**config.mk**
```make
export PLATFORM = ihp-sg13g2
export DESIGN_NAME = frontend_a_seq_flat
export DESIGN_NICKNAME = d
export VERILOG_FILES = /design/src/rtl/frontend_a_seq_if.sv /design/src/rtl/frontend_a_seq.sv /design/src/flat_wrapper.sv
export SDC_FILE = /design/constraint.sdc
export NUM_CORES = 1
export LEC_CHECK = 0
export BUFFER_PORTS_ARGS = -buffer_cell sg13g2_buf_2
export CAP_MARGIN = 20
export CORE_MARGIN = 20
export CORE_UTILIZATION = 48
export DETAILED_ROUTE_END_ITERATION = 10
export HOLD_SLACK_MARGIN = 0.03
export PLACE_DENSITY = 0.81
export SKIP_LAST_GASP = 1
export SLEW_MARGIN = 20
export SYNTH_ARGS = -nofsm -noshare
export SYNTH_HDL_FRONTEND = slang
export SYNTH_SLANG_ARGS = --single-unit
```
**constraint.sdc**
```tcl
create_clock -name clk -period 1.1 [get_ports clk]
set_input_delay 0.11 -clock clk [delete_from_list [all_inputs] [get_ports clk]]
set_output_delay 0.11 -clock clk [all_outputs]
set_load 0.1 [all_outputs]
```
**src/rtl/frontend_a_seq_if.sv**
```systemverilog
// frontend_a_seq_if: groups the engine-side (Channel B) and pin-side
// (Channel A) signals of frontend_a_seq. The slave modport is the frontend
// itself; the master modport is its environment (engine plus board pins).
interface frontend_a_seq_if #(
  parameter int BUS_WIDTH = 8
);
  logic                 enable;
  logic [BUS_WIDTH-1:0] a_bus_in_n;
  logic                 a_bus_in_parity_n;
  logic [9:0]           a_tags_in_n;
  logic [BUS_WIDTH-1:0] a_bus_out;
  logic                 a_bus_out_parity;
  logic [10:0]          a_tags_out;
  logic                 driver_enable;
  logic [BUS_WIDTH-1:0] b_bus_in;
  logic                 b_bus_in_parity;
  logic [9:0]           b_tags_in;
  logic [BUS_WIDTH-1:0] b_bus_out;
  logic                 b_bus_out_parity;
  logic [10:0]          b_tags_out;
  logic [1:0]           state;

  modport slave (
    input  enable,
    input  a_bus_in_n,
    input  a_bus_in_parity_n,
    input  a_tags_in_n,
    output a_bus_out,
    output a_bus_out_parity,
    output a_tags_out,
    output driver_enable,
    output b_bus_in,
    output b_bus_in_parity,
    output b_tags_in,
    input  b_bus_out,
    input  b_bus_out_parity,
    input  b_tags_out,
    output state
  );

  modport master (
    output enable,
    output a_bus_in_n,
    output a_bus_in_parity_n,
    output a_tags_in_n,
    input  a_bus_out,
    input  a_bus_out_parity,
    input  a_tags_out,
    input  driver_enable,
    input  b_bus_in,
    input  b_bus_in_parity,
    input  b_tags_in,
    output b_bus_out,
    output b_bus_out_parity,
    output b_tags_out,
    input  state
  );
endinterface

```
**src/rtl/frontend_a_seq.sv**
```systemverilog
// frontend_a_seq: Channel "A" pin frontend with parametrised bus width,
// inbound synchronisers, per-bit tag glitch filter and a sequenced driver
// power-up/power-down state machine (OFF -> ARM -> ON -> DRAIN -> OFF).
//
// Optional feature: define FRONTEND_GLITCH_COUNT_EN to add the
// glitch_count_clear / glitch_count ports and the saturating glitch counter.
module frontend_a_seq #(
  parameter int BUS_WIDTH     = 8,
  parameter int SYNC_STAGES   = 2,
  parameter int FILTER_CYCLES = 3,
  parameter int GUARD_CYCLES  = 16
) (
  input  logic              clk,
  input  logic              reset_n,
`ifdef FRONTEND_GLITCH_COUNT_EN
  input  logic              glitch_count_clear,
  output logic [15:0]       glitch_count,
`endif
  frontend_a_seq_if.slave   bus
);

  localparam int TAG_IN_W  = 10;
  localparam int TAG_OUT_W = 11;
  localparam int IN_W      = BUS_WIDTH + 1 + TAG_IN_W;
  localparam int RUN_W     = (FILTER_CYCLES > 1) ? $clog2(FILTER_CYCLES) : 1;
  localparam int CNT_W     = (GUARD_CYCLES > 1) ? $clog2(GUARD_CYCLES) : 1;
  localparam logic [RUN_W-1:0] RUN_LAST   = RUN_W'(FILTER_CYCLES - 1);
  localparam logic [CNT_W-1:0] GUARD_LAST = CNT_W'(GUARD_CYCLES - 1);

  typedef enum logic [1:0] {
    ST_OFF   = 2'd0,
    ST_ARM   = 2'd1,
    ST_ON    = 2'd2,
    ST_DRAIN = 2'd3
  } state_t;

  // Inbound synchroniser chain and de-inverted samples
  logic [IN_W-1:0]                   raw_in_s;
  logic [SYNC_STAGES-1:0][IN_W-1:0]  sync_r;
  logic [IN_W-1:0]                   sample_s;
  logic [BUS_WIDTH-1:0]              bus_sample_s;
  logic                              par_sample_s;
  logic [TAG_IN_W-1:0]               tag_sample_s;

  // Tag filter
  logic [TAG_IN_W-1:0]               filt_r;
  logic [TAG_IN_W-1:0]               filt_next_s;
  logic [TAG_IN_W-1:0][RUN_W-1:0]    run_r;
  logic [TAG_IN_W-1:0][RUN_W-1:0]    run_next_s;

  // Sequencer
  state_t                            state_r;
  state_t                            state_next_s;
  logic [CNT_W-1:0]                  guard_r;
  logic [CNT_W-1:0]                  guard_next_s;

  // Registered outputs
  logic                              driver_enable_r;
  logic [BUS_WIDTH-1:0]              a_bus_out_r;
  logic                              a_bus_out_parity_r;
  logic [TAG_OUT_W-1:0]              a_tags_out_r;
  logic [BUS_WIDTH-1:0]              b_bus_in_r;
  logic                              b_bus_in_parity_r;
  logic [TAG_IN_W-1:0]               b_tags_in_r;

  assign raw_in_s     = {bus.a_tags_in_n, bus.a_bus_in_parity_n, bus.a_bus_in_n};
  assign sample_s     = ~sync_r[SYNC_STAGES-1];
  assign bus_sample_s = sample_s[BUS_WIDTH-1:0];
  assign par_sample_s = sample_s[BUS_WIDTH];
  assign tag_sample_s = sample_s[IN_W-1:BUS_WIDTH+1];

  // Synchroniser flops for every inbound pin, parked deasserted (all ones) in reset.
  always_ff @(posedge clk or negedge reset_n) begin
    if (!reset_n) begin
      sync_r <= '1;
    end else begin
      sync_r[0] <= raw_in_s;
      for (int i = 1; i < SYNC_STAGES; i++) begin
        sync_r[i] <= sync_r[i-1];
      end
    end
  end

  // Filter next-state: a differing sample extends the run, a matching one ends it.
  always_comb begin
    filt_next_s = filt_r;
    run_next_s  = run_r;
    for (int i = 0; i < TAG_IN_W; i++) begin
      if (tag_sample_s[i] != filt_r[i]) begin
        if (run_r[i] == RUN_LAST) begin
          filt_next_s[i] = tag_sample_s[i];
          run_next_s[i]  = '0;
        end else begin
          run_next_s[i]  = run_r[i] + RUN_W'(1);
        end
      end else begin
        run_next_s[i] = '0;
      end
    end
  end

  // Filter state register; runs in every sequencer state.
  always_ff @(posedge clk or negedge reset_n) begin
    if (!reset_n) begin
      filt_r <= '0;
      run_r  <= '0;
    end else begin
      filt_r <= filt_next_s;
      run_r  <= run_next_s;
    end
  end

`ifdef FRONTEND_GLITCH_COUNT_EN
  logic [TAG_IN_W-1:0] abandon_s;
  logic [15:0]         glitch_count_r;

  // A bit abandons its run when the sample falls back to the filter value mid-run.
  always_comb begin
    abandon_s = '0;
    for (int i = 0; i < TAG_IN_W; i++) begin
      if (tag_sample_s[i] == filt_r[i]) begin
        abandon_s[i] = (run_r[i] != '0);
      end else begin
        abandon_s[i] = 1'b0;
      end
    end
  end

  // Glitch event counter: clear beats increment, increments saturate at all ones.
  always_ff @(posedge clk or negedge reset_n) begin
    if (!reset_n) begin
      glitch_count_r <= 16'h0000;
    end else if (glitch_count_clear) begin
      glitch_count_r <= 16'h0000;
    end else if ((|abandon_s) && (glitch_count_r != 16'hFFFF)) begin
      glitch_count_r <= glitch_count_r + 16'h0001;
    end else begin
      glitch_count_r <= glitch_count_r;
    end
  end

  assign glitch_count = glitch_count_r;
`endif

  // Sequencer state and guard counter register.
  always_ff @(posedge clk or negedge reset_n) begin
    if (!reset_n) begin
      state_r <= ST_OFF;
      guard_r <= '0;
    end else begin
      state_r <= state_next_s;
      guard_r <= guard_next_s;
    end
  end

  // Sequencer next-state: guard time is spent in ARM before outputs go live and in DRAIN after.
  always_comb begin
    state_next_s = state_r;
    guard_next_s = guard_r;
    case (state_r)
      ST_OFF: begin
        if (bus.enable) begin
          state_next_s = ST_ARM;
          guard_next_s = '0;
        end else begin
          state_next_s = ST_OFF;
          guard_next_s = '0;
        end
      end
      ST_ARM: begin
        if (!bus.enable) begin
          state_next_s = ST_DRAIN;
          guard_next_s = '0;
        end else if (guard_r == GUARD_LAST) begin
          state_next_s = ST_ON;
          guard_next_s = '0;
        end else begin
          state_next_s = ST_ARM;
          guard_next_s = guard_r + CNT_W'(1);
        end
      end
      ST_ON: begin
        if (!bus.enable) begin
          state_next_s = ST_DRAIN;
          guard_next_s = '0;
        end else begin
          state_next_s = ST_ON;
          guard_next_s = '0;
        end
      end
      ST_DRAIN: begin
        // enable is deliberately ignored here: a drain always runs to completion.
        if (guard_r == GUARD_LAST) begin
          state_next_s = ST_OFF;
          guard_next_s = '0;
        end else begin
          state_next_s = ST_DRAIN;
          guard_next_s = guard_r + CNT_W'(1);
        end
      end
      default: begin
        state_next_s = ST_OFF;
        guard_next_s = '0;
      end
    endcase
  end

  // Output registers gated by the state being entered, so outputs track state with no extra lag.
  always_ff @(posedge clk or negedge reset_n) begin
    if (!reset_n) begin
      driver_enable_r    <= 1'b0;
      a_bus_out_r        <= '0;
      a_bus_out_parity_r <= 1'b0;
      a_tags_out_r       <= '0;
      b_bus_in_r         <= '0;
      b_bus_in_parity_r  <= 1'b0;
      b_tags_in_r        <= '0;
    end else begin
      driver_enable_r <= (state_next_s != ST_OFF);
      if (state_next_s == ST_ON) begin
        a_bus_out_r        <= bus.b_bus_out;
        a_bus_out_parity_r <= bus.b_bus_out_parity;
        a_tags_out_r       <= bus.b_tags_out;
        b_bus_in_r         <= bus_sample_s;
        b_bus_in_parity_r  <= par_sample_s;
        b_tags_in_r        <= filt_next_s;
      end else begin
        a_bus_out_r        <= '0;
        a_bus_out_parity_r <= 1'b0;
        a_tags_out_r       <= '0;
        b_bus_in_r         <= '0;
        b_bus_in_parity_r  <= 1'b0;
        // Outbound select loops back to inbound select while the drivers are not live.
        b_tags_in_r        <= {7'b0, bus.b_tags_out[3], 2'b0};
      end
    end
  end

  assign bus.driver_enable    = driver_enable_r;
  assign bus.a_bus_out        = a_bus_out_r;
  assign bus.a_bus_out_parity = a_bus_out_parity_r;
  assign bus.a_tags_out       = a_tags_out_r;
  assign bus.b_bus_in         = b_bus_in_r;
  assign bus.b_bus_in_parity  = b_bus_in_parity_r;
  assign bus.b_tags_in        = b_tags_in_r;
  assign bus.state            = state_r;

endmodule

```
**src/flat_wrapper.sv**
```systemverilog
// flat-port wrapper written by rule: the top's interface ports become plain ports
module frontend_a_seq_flat 
#(
  parameter int BUS_WIDTH     = 8,
  parameter int SYNC_STAGES   = 2,
  parameter int FILTER_CYCLES = 3,
  parameter int GUARD_CYCLES  = 16
)
  (clk, reset_n, bus_enable, bus_a_bus_in_n, bus_a_bus_in_parity_n, bus_a_tags_in_n, bus_a_bus_out, bus_a_bus_out_parity, bus_a_tags_out, bus_driver_enable, bus_b_bus_in, bus_b_bus_in_parity, bus_b_tags_in, bus_b_bus_out, bus_b_bus_out_parity, bus_b_tags_out, bus_state);
  frontend_a_seq_if #(.BUS_WIDTH(BUS_WIDTH)) bus_i ();
  input  logic clk;
  input  logic reset_n;
  input wire logic [$bits(bus_i.enable)-1:0] bus_enable;
  input wire logic [$bits(bus_i.a_bus_in_n)-1:0] bus_a_bus_in_n;
  input wire logic [$bits(bus_i.a_bus_in_parity_n)-1:0] bus_a_bus_in_parity_n;
  input wire logic [$bits(bus_i.a_tags_in_n)-1:0] bus_a_tags_in_n;
  output wire logic [$bits(bus_i.a_bus_out)-1:0] bus_a_bus_out;
  output wire logic [$bits(bus_i.a_bus_out_parity)-1:0] bus_a_bus_out_parity;
  output wire logic [$bits(bus_i.a_tags_out)-1:0] bus_a_tags_out;
  output wire logic [$bits(bus_i.driver_enable)-1:0] bus_driver_enable;
  output wire logic [$bits(bus_i.b_bus_in)-1:0] bus_b_bus_in;
  output wire logic [$bits(bus_i.b_bus_in_parity)-1:0] bus_b_bus_in_parity;
  output wire logic [$bits(bus_i.b_tags_in)-1:0] bus_b_tags_in;
  input wire logic [$bits(bus_i.b_bus_out)-1:0] bus_b_bus_out;
  input wire logic [$bits(bus_i.b_bus_out_parity)-1:0] bus_b_bus_out_parity;
  input wire logic [$bits(bus_i.b_tags_out)-1:0] bus_b_tags_out;
  output wire logic [$bits(bus_i.state)-1:0] bus_state;
  assign bus_i.enable = bus_enable;
  assign bus_i.a_bus_in_n = bus_a_bus_in_n;
  assign bus_i.a_bus_in_parity_n = bus_a_bus_in_parity_n;
  assign bus_i.a_tags_in_n = bus_a_tags_in_n;
  assign bus_a_bus_out = bus_i.a_bus_out;
  assign bus_a_bus_out_parity = bus_i.a_bus_out_parity;
  assign bus_a_tags_out = bus_i.a_tags_out;
  assign bus_driver_enable = bus_i.driver_enable;
  assign bus_b_bus_in = bus_i.b_bus_in;
  assign bus_b_bus_in_parity = bus_i.b_bus_in_parity;
  assign bus_b_tags_in = bus_i.b_tags_in;
  assign bus_i.b_bus_out = bus_b_bus_out;
  assign bus_i.b_bus_out_parity = bus_b_bus_out_parity;
  assign bus_i.b_tags_out = bus_b_tags_out;
  assign bus_state = bus_i.state;
  frontend_a_seq #(.BUS_WIDTH(BUS_WIDTH), .SYNC_STAGES(SYNC_STAGES), .FILTER_CYCLES(FILTER_CYCLES), .GUARD_CYCLES(GUARD_CYCLES)) u_core (.clk(clk), .reset_n(reset_n), .bus(bus_i));
endmodule
```
Word-level counts from Yosys, hierarchy flattened
Index checks and enable logic that the tools add are counted.
- bits in registers: 114
- input bits: 42
- output and inout port bits: 42
- word-level logic and storage cells: 117
- $add $sub $neg: 11
- eq/ne operators: 25
- mux-type cells: 55
- bitwise operators: 1
- reductions and logical operators: 3
- operators by type and width (operator ; count):
    2-bit 2-to-1 mux ; 23
    2-bit equality test, second input constant ; 13
    1-bit 2-to-1 mux ; 24
    2-bit by 1-bit adder with 2-bit output, second input constant ; 10
    19-bit NOT ; 1
    8-bit 2-to-1 mux ; 2
    4-bit one-hot mux with 3 select lines ; 1
    11-bit 2-to-1 mux ; 1
    10-bit 2-to-1 mux ; 1
    1-bit != test ; 10
    4-bit 2-to-1 mux ; 2
    2-bit one-hot mux with 4 select lines ; 1
    4-bit by 1-bit adder with 4-bit output, second input constant ; 1
    4-bit equality test, second input constant ; 1
    2-bit by 1-bit equality test with 1-bit output, second input constant ; 1
    2-bit zero test ; 1
    2-bit nonzero test ; 1
    2-bit OR reduction ; 1

Longest topological paths before layout
Gate-level depths: netlist (run 1).
- word-level depth: 6
- mapped depth: 7
- depth with buffers taken out: 4

Worst setup path before layout (run 1)
OpenSTA, ideal clock, no wires.
- kind: register to register
- start: register u_core.state_r[0], in the netlist u_core.bus.state[0]
- end: register u_core.a_bus_out_r[3], in the netlist u_core.bus.a_bus_out[3]
- setup time: 0.116 ns
- data arrival time: 1.166 ns
- required time: 0.984 ns
- slack: -0.182 ns
- stages on the path, launching flop included: 7
- period minus slack after synthesis: 1.282 ns
- cells stage by stage: dfrbpq_1 > buf_1 > nand3b_1 > a21oi_2 > buf_8 > buf_8 > and2_1
- word-level cells in the longest chain between the ends: 4
- elaborated cells on any way between the ends: 7
- RTL lines (item ; line ; text):
    start, declared ; frontend_a_seq.sv:52 ; state_t state_r;
    start signal, assigned ; frontend_a_seq.sv:151 ; state_r <= state_next_s;
    2-bit equality test (tied with other cells) ; frontend_a_seq.sv:160 ; case (state_r)
    2-bit one-hot mux with 4 select lines (*) ; frontend_a_seq.sv:160 ;
    2-bit equality test (*) ; frontend_a_seq.sv:220 ; if (state_next_s == ST_ON) begin
    8-bit 2-to-1 mux (*) ; frontend_a_seq.sv:220 ;
    end signal, assigned ; frontend_a_seq.sv:221 ; a_bus_out_r <= bus.b_bus_out;
    end, declared ; frontend_a_seq.sv:59 ; logic [BUS_WIDTH-1:0] a_bus_out_r;
Every way passes the cells marked *; elsewhere a longest branch is shown, timed or not.

Worst setup path in the final report (run 1)
- start: register u_core.guard_r[3]
- end: register u_core.b_tags_in_r[2], in the netlist u_core.bus.b_tags_in[2]
- word-level cells in the longest chain between the ends: 6
- elaborated cells on any way between the ends: 7
- RTL lines (item ; line ; text):
    start, declared ; frontend_a_seq.sv:54 ; logic [CNT_W-1:0] guard_r;
    start signal, assigned ; frontend_a_seq.sv:152 ; guard_r <= guard_next_s;
    4-bit equality test (*) ; frontend_a_seq.sv:174, frontend_a_seq.sv:193 ;
    2-bit 2-to-1 mux ; frontend_a_seq.sv:174 ; end else if (guard_r == GUARD_LAST) begin
    2-bit 2-to-1 mux ; frontend_a_seq.sv:171 ; if (!bus.enable) begin
    2-bit one-hot mux with 4 select lines (*) ; frontend_a_seq.sv:160 ;
    2-bit equality test (*) ; frontend_a_seq.sv:220 ;
    10-bit 2-to-1 mux (*) ; frontend_a_seq.sv:220 ;
    end signal, assigned ; frontend_a_seq.sv:226 ; b_tags_in_r <= filt_next_s;
    end signal, assigned ; frontend_a_seq.sv:234 ; b_tags_in_r <= {7'b0, bus.b_tags_out[3], 2'b0};
    end, declared ; frontend_a_seq.sv:64 ; logic [TAG_IN_W-1:0] b_tags_in_r;
Marks and branches as above.

==> flow_metrics.tcl, run 1 <==
set metrics [dict create \
    grt_overflow 0 \
    postRouteAntennaNets 0 \
    wl_metal4_microns 279 \
    nNetsFinal 520 \
    fin_worst_skew_ns 0.01157 \
    clk_pin_slew_ns 0.04 \
    vdd_drop_max_mv 16.13 \
    tap_cells 0 \
    max_freq_ghz 0.9120 \
    coreArea_sq_mm 0.01417 \
    grt_pass1_vias 2751 \
    syn_nets 314 \
    crit_required_ns 1.40 \
    rr_startpoint "u_core.guard_r[3]" \
    area_growth_pct 37.65 \
    synthFlopType "dfrbpq_1" \
    hold_start "bus_a_bus_in_n[6]" \
    yosys_register_bits 114 \
    metal2_length_microns 7420 \
    crit_path_frequent_cell "buf_1" \
    hold_path_class "primary input to flop" \
    place.gp.congestion 0.5257 \
    worstSetupStartpointType "flop" \
    grt_max_degree 17 \
    drv_fanout 1 \
    drive_gt1_share_pct 31.43 \
    ys_types 24 \
    period_minus_slack_ns 1.097 \
    dpl_cell_area_sq_mm 0.008067 \
    timing.final.hold_violations 0 \
    cp-startpoint "u_core.guard_r[3]" \
    cp_num_buf_inv 4 \
    setup.worst_path.end_class "flop" \
    finalCritPeriodShare_pct 99.69 \
    wl_per_cell_microns 25.40 \
    syn_inst 272 \
    drtIter0Drc 92 \
    diodes 0 \
    stdcell_area_sq_mm 0.009765 \
    rows 31 \
    grt_pass1_wl_microns 19200 \
    utilization_pct 68.89 \
    clockRootBuffer "buf_4" \
    dieHeight_microns 161.6 \
    clock-sinks 114 \
    numPortBuffers 83 \
    clock_latency_ns 0.42 \
    clk_path_buf_depth 3 \
    cts_tree "done" \
    power.leakage_nw 365.3 \
    ys_warn_count 1 \
    place_hpwl_microns 8061 \
    critical_path.max_fanout 2 \
    path_class "flop to flop" \
    firstDrtPassIters 4 \
    slew_viol_final 0 \
    start_util_pct 50.05 \
    slowest_stage "dfrbpq_1" \
    crit_path_max_incr_delay_ns 0.19 \
    wl_metal3_microns 4748 \
    power.density_mw_per_mm2 1301 \
    setup_violations 0 \
    dieArea_sq_mm 0.02610 \
    rsz0062_at_grt "yes" \
    syn_area_sq_mm 0.007094 \
    cts_buffers 49 \
    wirelength_microns 12450 \
    seq_area_frac_synth_pct 78.72 \
    cts-htree-levels 5 \
    cp.arrival_ns 1.39 \
    finalSetupTns_ns 0 \
    antenna_found_initial 0 \
    worst_pin_slew_ns 0.2364 \
    grt_usage_pct 6.652 \
    vias 2550 \
    violations "fanout limit" \
    cap_viol_max_count 0 \
    ioPinCount 84 \
    max-slew-margin-rel_pct 90.57 \
    viasPerCell 5.204 \
    syn_area_per_cell_sq_um 26.08 \
    critical-path-top-delay-family "simple AND/OR/NAND/NOR gates" \
    fp.dieW_microns 161.6 \
    drc 0 \
    crit_chain "nand4_1 > nand3b_1 > buf_1 > buf_1 > buf_1 > buf_1 > nor3_2 > nor4_2" \
    outcome "finished with violations" \
]
-- metrics by stage --
stage | std cells | total power, mW | hold slack, ns | worst slack, ns
global route | 490 | 13.17 | 0.1228 | -0.07314
CTS | 490 | 12.64 | 0.1381 | -0.003717
detailed placement | 382 | 9.089 | 0.1842 | 0.02187
floorplan | 272 | 8.539 | 0.1608 | 0.001814
global placement | 381 | 8.984 | 0.1842 | 0.05820
finish | 490 | 12.70 | 0.1545 | 0.003452
-- sequential cells by signal, indices dropped and copies added (netlist names) --
signal	cells
u_core.bus.state	2
u_core.bus.a_bus_out_parity	1
u_core.bus.b_bus_in	8
u_core.bus.b_bus_in_parity	1
u_core.bus.b_tags_in	10
u_core.bus.a_tags_out	11
u_core.run_r	20
u_core.bus.a_bus_out	8
u_core.bus.driver_enable	1
u_core.sync_r	38
u_core.filt_r	10
u_core.guard_r	4
-- per-layer routing --
metal	global-route usage (%)	vias to the layer above	part of all wire (%)
Metal4	0	0	2.2
Metal3	9.152	48	38
Metal5	0	-	0
Metal1	-	1382	-
Metal2	18.62	1120	60
-- cells by family (layout without fill, tap and decap cells) --
kind of cell	after synthesis	count (layout)	synth area share, %
flip-flops	114	114	78.72
AND/OR/NAND/NOR	89	89	10.97
buffers and inverters	38	256	3.785
XOR/XNOR	14	14	2.864
multiplexers	10	10	2.558
AO/OA/AOI/OAI	7	7	1.100
-- repair_timing --
| item | 4_1_cts | 5_1_grt |
|---|---|---|
| setup endpoints to repair | 3 | 24 |
| hold endpoints to repair | 48 | 0 |
| hold buffers | 41 | 0 |
| pin swaps | 1 | 1 |
| setup buffers | 4 | 0 |
| resized for setup | 2 | 11 |
-- cell usage in the layout, fill, tap and decap left out --
| cell type | n |
|---|---|
| a21o_1 | 1 |
| a21oi_1 | 3 |
| a21oi_2 | 1 |
| a221oi_1 | 1 |
| and2_1 | 38 |
| buf_1 | 22 |
| buf_2 | 90 |
| buf_4 | 36 |
| buf_8 | 21 |
| dfrbpq_1 | 110 |
| dfrbpq_2 | 4 |
| dlygate4sd3_1 | 41 |
| inv_1 | 46 |
| mux2_1 | 10 |
| nand2_1 | 10 |
| nand2b_1 | 1 |
| nand3_1 | 1 |
| nand3b_1 | 1 |
| nand4_1 | 1 |
| nor2_1 | 10 |
| nor2b_1 | 3 |
| nor3_1 | 21 |
| nor3_2 | 1 |
| nor4_2 | 1 |
| o21ai_1 | 1 |
| or2_1 | 1 |
| xnor2_1 | 12 |
| xor2_1 | 2 |
-- area by class of cell --
cell class / count / area [sq um]
fillers: 580 / 4409
repair buffers: 161 / 1807
flip-flops and latches: 114 / 5592
inverters: 32 / 174.2
multi-input cells: 120 / 1259
clock buffers: 49 / 856.4
clock inverters: 14 / 76.20
-- power breakdown --
group,switching [mW],internal [mW],total [mW]
combinational,1.39,0.834,2.22
clock,1.28,2.19,3.47
sequential,0.297,6.71,7.01
-- synth_stat cells, types with 2 or more instances --
cell type  count  area share [%]
xnor2_1       12             2.5
nand2_1       10             1.0
nor2_1        10             1.0
mux2_1        10             2.6
buf_8          3             1.0
xor2_1         2            0.41
and2_1        38             4.9
nor3_1        22             2.8
buf_1          2            0.20
a21oi_1        3            0.38
dfrbpq_1     114              79
inv_1         32             2.5
nor2b_1        3            0.38
-- tightest hold or removal path, stage by stage --
cell,delay (ns)
dlygate4sd3_1,0.35
buf_2,0.07
inv_1,0.02
-- worst paths after layout --
| kind | slack, ns | depth (start not counted) | endpoint |
|---|---|---|---|
| min reg2reg | 0.19 | 0 | u_core.sync_r[26] |
| max reg2reg | 0.003 | 8 | u_core.bus.b_tags_in[2] |
| max | 0.003 | 8 | u_core.bus.b_tags_in[2] |
| min in group asynchronous | 0.32 | 2 | u_core.sync_r[6] |
| min | 0.15 | 3 | u_core.sync_r[6] |
| max in group asynchronous | 0.20 | 5 | u_core.sync_r[7] |
(Power assumes the default switching activity.)
==> inputs of run 2 (changes only) <==
--- a/config.mk
+++ b/config.mk
@@ -10,6 +10,7 @@
 export CORE_MARGIN = 20
 export CORE_UTILIZATION = 48
 export DETAILED_ROUTE_END_ITERATION = 10
+export GPL_TIMING_DRIVEN = 0
 export HOLD_SLACK_MARGIN = 0.03
 export PLACE_DENSITY = 0.81
 export SKIP_LAST_GASP = 1
==> flow_metrics.tcl, run 2 (synthesis results as in run 1) <==
set metrics [dict create \
    finalCritPeriodShare_pct 107.6 \
    critical_path.max_fanout 8 \
    power.density_mw_per_mm2 1297 \
    top_register "u_core.sync_r" \
    finalSetupTns_ns -1.482 \
    numPortBuffers 83 \
    viasPerCell 5.178 \
    wirelength_microns 13210 \
    antenna_found_initial 0 \
    slew_viol_final 0 \
    clock_latency_ns 0.42 \
    dieArea_sq_mm 0.02610 \
    stdcell_area_sq_mm 0.009963 \
    utilization_pct 70.29 \
    hold_path_class "primary input to async pin" \
    layout_common_cells "dfrbpq_1, buf_2, inv_1" \
    setup.worst_path.end_class "flop" \
    metal2_length_microns 8167 \
    area_growth_pct 40.43 \
    period_minus_slack_ns 1.183 \
    path_class "flop to flop" \
    postRouteAntennaNets 0 \
    clock-sinks 114 \
    clockRootBuffer "buf_4" \
    crit_required_ns 1.40 \
    max-slew-margin-rel_pct 90.02 \
    cts_buffers 49 \
    drtIter0Drc 126 \
    rsz0062_at_grt "yes" \
    vias 2594 \
    worstSetupStartpointType "flop" \
    grt_pass1_vias 2855 \
    worst_pin_slew_ns 0.2503 \
    ioPinCount 84 \
    firstDrtPassIters 4 \
    grt_usage_pct 7.093 \
    place.gp.congestion 0.5187 \
    power.leakage_nw 360.5 \
    nNetsFinal 530 \
    drc 0 \
    diodes 0 \
    final_cells 501 \
    vdd_drop_max_mv 18.34 \
    start_util_pct 50.05 \
    cts_tree "done" \
    worst_slack_ns -0.08310 \
    grt_max_degree 17 \
    cp.arrival_ns 1.48 \
    clk_pin_slew_ns 0.04 \
    max_freq_ghz 0.8452 \
    coreArea_sq_mm 0.01417 \
    fillers 561 \
    place_hpwl_microns 8126 \
    rows 31 \
    largest_reg_flops 38 \
    cts-htree-levels 5 \
    hold_slack_ns 0.04806 \
    grt_pass1_wl_microns 20330 \
    tap_cells 0 \
    fp.dieW_microns 161.6 \
    outcome "finished with violations" \
    wl_per_cell_microns 26.37 \
    violations "fanout limit, setup timing" \
    dp_cells 380 \
    layout_commonest_cell "dfrbpq_1" \
    timing.final.hold_violations 0 \
    fin_worst_skew_ns 0.01230 \
    wl_metal4_microns 293 \
    dieHeight_microns 161.6 \
    grt_overflow 0 \
    setup_violations 32 \
    wl_metal3_microns 4753 \
    clk_path_buf_depth 3 \
    cap_viol_max_count 0 \
    drv_fanout 1 \
    dpl_cell_area_sq_mm 0.008034 \
    drive_gt1_share_pct 30.14 \
]
## run 2: worst paths after layout
path / from / cells past startpoint / to / slack (ns)
min in group clk: bus_enable / 4 / u_core.bus.b_tags_in[2] / 0.10
worst max-delay path: u_core.guard_r[0] / 8 / u_core.bus.b_bus_in[5] / -0.08
max in group asynchronous: reset_n / 4 / u_core.bus.a_tags_out[6] / 0.42
worst min-delay path: reset_n / 2 / u_core.sync_r[30] / 0.05
worst max register to register: u_core.guard_r[0] / 8 / u_core.bus.b_bus_in[5] / -0.08
worst min register to register: u_core.sync_r[14] / 0 / u_core.sync_r[33] / 0.19
## run 2: area by class of cell
class | instances | area (sq um) | area share [%]
Buffer | 4 | 101.6 | 1.020
Sequential cell | 114 | 5596 | 56.16
Clock inverter | 14 | 76.20 | 0.7649
Inverter | 32 | 174.2 | 1.748
Timing Repair Buffer | 167 | 1892 | 18.99
Multi-Input combinational cell | 120 | 1259 | 12.64
Clock buffer | 50 | 863.7 | 8.669
## run 2: repair_timing
action | CTS | global route
hold endpoints to repair | 43 | 0
hold buffers | 42 | 0
endpoints found under the setup margin | 38 | 39
setup buffers | 21 | 2
pin swaps | 10 | 9
resized for setup | 25 | 0
## run 2: report_power, final
group	switching (mW)	total, mW	internal (mW)
combinational	1.46	2.45	0.993
sequential	0.276	6.99	6.72
clock	1.28	3.48	2.20
total	3.01	12.9	9.91
## run 2: per-stage QoR
stage,power (mW),setup slack [ns]
global placement,8.959,-0.5698
detailed placement,9.099,-0.5053
finish,12.93,-0.08310
floorplan,8.539,0.001814
CTS,12.91,-0.02689
global route,13.40,-0.1442
## run 2: layer usage
metal   global-route usage (%)  up-vias  part of all wire, %
Metal5                       0        -                    0
Metal4                  0.1572        0                  2.2
Metal3                   9.045       31                   36
Metal1                       -     1406                    -
Metal2                   20.63     1157                   62
## run 2: critical path, cell delays in order, from the launching register on
cell      delay (ns)
dfrbpq_2        0.19
nand4_1         0.17
nand3b_1        0.19
a21oi_2         0.11
buf_8           0.10
buf_16          0.07
buf_16          0.07
buf_16          0.06
and2_1          0.09
==> inputs of run 3 (changes only) <==
--- a/config.mk
+++ b/config.mk
@@ -5,6 +5,8 @@
 export SDC_FILE = /design/constraint.sdc
 export NUM_CORES = 1
 export LEC_CHECK = 0
+export ABC_AREA = 1
+export ABC_CLOCK_PERIOD_IN_PS = 1100
 export BUFFER_PORTS_ARGS = -buffer_cell sg13g2_buf_2
 export CAP_MARGIN = 20
 export CORE_MARGIN = 20
==> flow_metrics.tcl, run 3 <==
set metrics [dict create \
    outcome "finished with violations" \
    violations "fanout limit, setup timing" \
    yosys_register_bits 114 \
    numPortBuffers 83 \
    syn_nets 323 \
    crit_path_max_incr_delay_ns 0.20 \
    cp_num_buf_inv 4 \
    worst_slack_ns -0.01002 \
    clock-sinks 114 \
    layout_commonest_cell "dfrbpq_1" \
    wl_per_cell_microns 23.87 \
    top_register "u_core.sync_r" \
    tap_cells 0 \
    syn_inst 281 \
    hold_start "bus_a_tags_in_n[0]" \
    finalSetupTns_ns -0.03008 \
    grt_usage_pct 6.446 \
    dieArea_sq_mm 0.02628 \
    slowest_stage "dfrbpq_2" \
    hold_end "u_core.sync_r[9]" \
    rr_startpoint "u_core.guard_r[0]" \
    nNetsFinal 536 \
    syn_area_per_cell_sq_um 25.47 \
    drtIter0Drc 105 \
    hold_path_class "primary input to flop" \
    drc 0 \
    clock_latency_ns 0.42 \
    ioPinCount 84 \
    clk_path_buf_depth 3 \
    clk_pin_slew_ns 0.04 \
    rows 31 \
    ys_types 18 \
    wirelength_microns 12080 \
    setup.worst_path.end_class "flop" \
    grt_max_degree 17 \
    place.gp.congestion 0.5420 \
    final_cells 506 \
    metal2_length_microns 7470 \
    grt_pass1_vias 2749 \
    area_growth_pct 39.33 \
    yosysTopAreaCell "dfrbpq_1" \
    drive_gt1_share_pct 33.40 \
    coreArea_sq_mm 0.01429 \
    timing.rr.end "u_core.bus.a_tags_out[9]" \
    p_sw_mw 3.561 \
    fp.dieW_microns 162.1 \
    dpl_cell_area_sq_mm 0.008092 \
    path_class "flop to flop" \
    ys_warn_count 1 \
    worstSetupStartpointType "flop" \
    cts-htree-levels 5 \
    p_comb_share_pct 23.4 \
    yosys-top-cells-area "dfrbpq_1, nor2b_1, inv_1" \
    yosysTopAreaCellShare_pct 78.04 \
    cap_viol_max_count 0 \
    clockRootBuffer "buf_4" \
    slew_viol_final 0 \
    period_minus_slack_ns 1.110 \
    crit_chain "nand2_2 > nor3_2 > nand2_2 > nand2_2 > nand3_1 > buf_4 > buf_8 > buf_16 > buf_16 > nor2b_2" \
    timing.final.hold_violations 0 \
    firstDrtPassIters 4 \
    max-slew-margin-rel_pct 90.84 \
    fin_worst_skew_ns 0.004950 \
    start_util_pct 50.09 \
    stdcell_area_sq_mm 0.009970 \
    finalCritPeriodShare_pct 100.9 \
    p_int_mw 10.32 \
    cts_tree "done" \
    worstRegToRegCells 10 \
    place_hpwl_microns 8003 \
    switching_share_pct 25.65 \
    antenna_found_initial 0 \
    crit_required_ns 1.40 \
    vdd_drop_max_mv 12.98 \
    worst_pin_slew_ns 0.2298 \
    critical-path-top-delay-family "simple AND/OR/NAND/NOR gates" \
    vias 2619 \
    largest_reg_flops 38 \
    cp.arrival_ns 1.41 \
    synth_common_cells "dfrbpq_1, inv_1, nor2b_1, nand2_1, nor3_1" \
    dieHeight_microns 162.1 \
    seq_area_frac_synth_pct 78.04 \
    syn_area_sq_mm 0.007156 \
    viasPerCell 5.176 \
    grt_overflow 0 \
    rsz0062_at_grt "yes" \
    wl_metal3_microns 4498 \
    r2r_slack_ns -0.01 \
    holdPathStages 3 \
    dp_worst_setup_slack_ns -0.4358 \
    clock_power_share_pct 24.6 \
    dp_cells 388 \
    grt_pass1_wl_microns 18760 \
    crit_path_frequent_cell "nand2_2" \
    synth_most_common_cell "dfrbpq_1" \
    max_freq_ghz 0.9009 \
    seqPwrFrac_pct 52.0 \
    layout_common_cells "dfrbpq_1, buf_2, inv_1" \
    power.leakage_nw 367.5 \
    wl_metal4_microns 91 \
    critical_path.max_fanout 8 \
    power.density_mw_per_mm2 1392 \
    cts_buffers 49 \
    postRouteAntennaNets 0 \
    drv_fanout 1 \
    diodes 0 \
    synthFlopType "dfrbpq_1" \
    setup_violations 6 \
]
run 3: cell count changes in the layout (fill, tap and decap cells not counted), sizes merged, moves of 8 or more:
cell   delta
inv      +10
and2     -38
nor3      -8
nor4      +9
nand2    +13
nor2b    +36
run 3: worst max-delay path by stage:
stage                              from                        to  slack [ns]  cells after the start
floorplan           u_core.bus.state[1]  u_core.bus.a_tags_out[0]        0.02                      9
global placement                reset_n          u_core.run_r[18]       -0.57                      1
detailed placement    u_core.guard_r[0]  u_core.bus.a_tags_out[7]       -0.44                     10
CTS                   u_core.guard_r[1]  u_core.bus.a_tags_out[5]       -0.04                     11
global route          u_core.guard_r[0]  u_core.bus.a_tags_out[5]       -0.09                     10
finish                u_core.guard_r[0]  u_core.bus.a_tags_out[9]       -0.01                     10
run 3: layer usage:
| layer | part of all wire [%] | global-route usage, % | vias up |
|---|---|---|---|
| Metal5 | 0.12 | 0 | - |
| Metal3 | 37 | 8.753 | 40 |
| Metal2 | 62 | 18.20 | 1147 |
| Metal4 | 0.75 | 0 | 4 |
| Metal1 | - | - | 1428 |
run 3: repair_timing:
item / CTS / global route
endpoints found under the hold margin: 44 / 0
resized for setup: 14 / 14
setup buffers: 14 / 6
pin swaps: 4 / 4
hold buffers: 41 / 0
setup endpoints to repair: 33 / 36
run 3: logic make-up (layout without fill, tap and decap cells):
logic type	after synthesis	after routing	synth area share (%)
flip-flops	114	114	78.04
AND/OR/NAND/NOR	102	102	13.18
buffers and inverters	47	272	4.767
multiplexers	10	10	2.535
XOR/XNOR	6	6	1.217
AO/OA/AOI/OAI	2	2	0.2535
run 3: cell type report:
type,instances,area (sq um)
Buffer,5,143.3
Sequential cell,114,5594
Multi-Input combinational cell,120,1257
Inverter,42,228.6
Fill cell,560,4316
Clock buffer,49,856.4
Clock inverter,14,76.20
Timing Repair Buffer,162,1814
run 3: worst reg2reg max path, stage delays in order (launching register included):
cell	delay [ns]
dfrbpq_2	0.20
nand2_2	0.08
nor3_2	0.13
nand2_2	0.07
nand2_2	0.04
nand3_1	0.09
buf_4	0.11
buf_8	0.08
buf_16	0.07
buf_16	0.08
nor2b_2	0.05
run 3: through the flow:
step,hold WS [ns],power (mW),utilization (%)
detailed placement,0.1842,10.09,56.64
global placement,0.1839,9.917,55.42
finish,0.1569,13.88,69.79
floorplan,0.1608,9.374,-
CTS,0.1426,13.79,69.06
global route,0.1279,14.40,69.79
run 3: power groups by stage:
stage | clock network [mW] | registers, mW | logic (mW)
3_5_place_dp | 0 | 7.25 | 2.84
3_3_place_gp | 0 | 7.23 | 2.69
2_1_floorplan | 0 | 8.37 | 1.01
6_report | 3.41 | 7.22 | 3.25
4_1_cts | 3.46 | 7.21 | 3.13
5_1_grt | 3.67 | 7.28 | 3.45
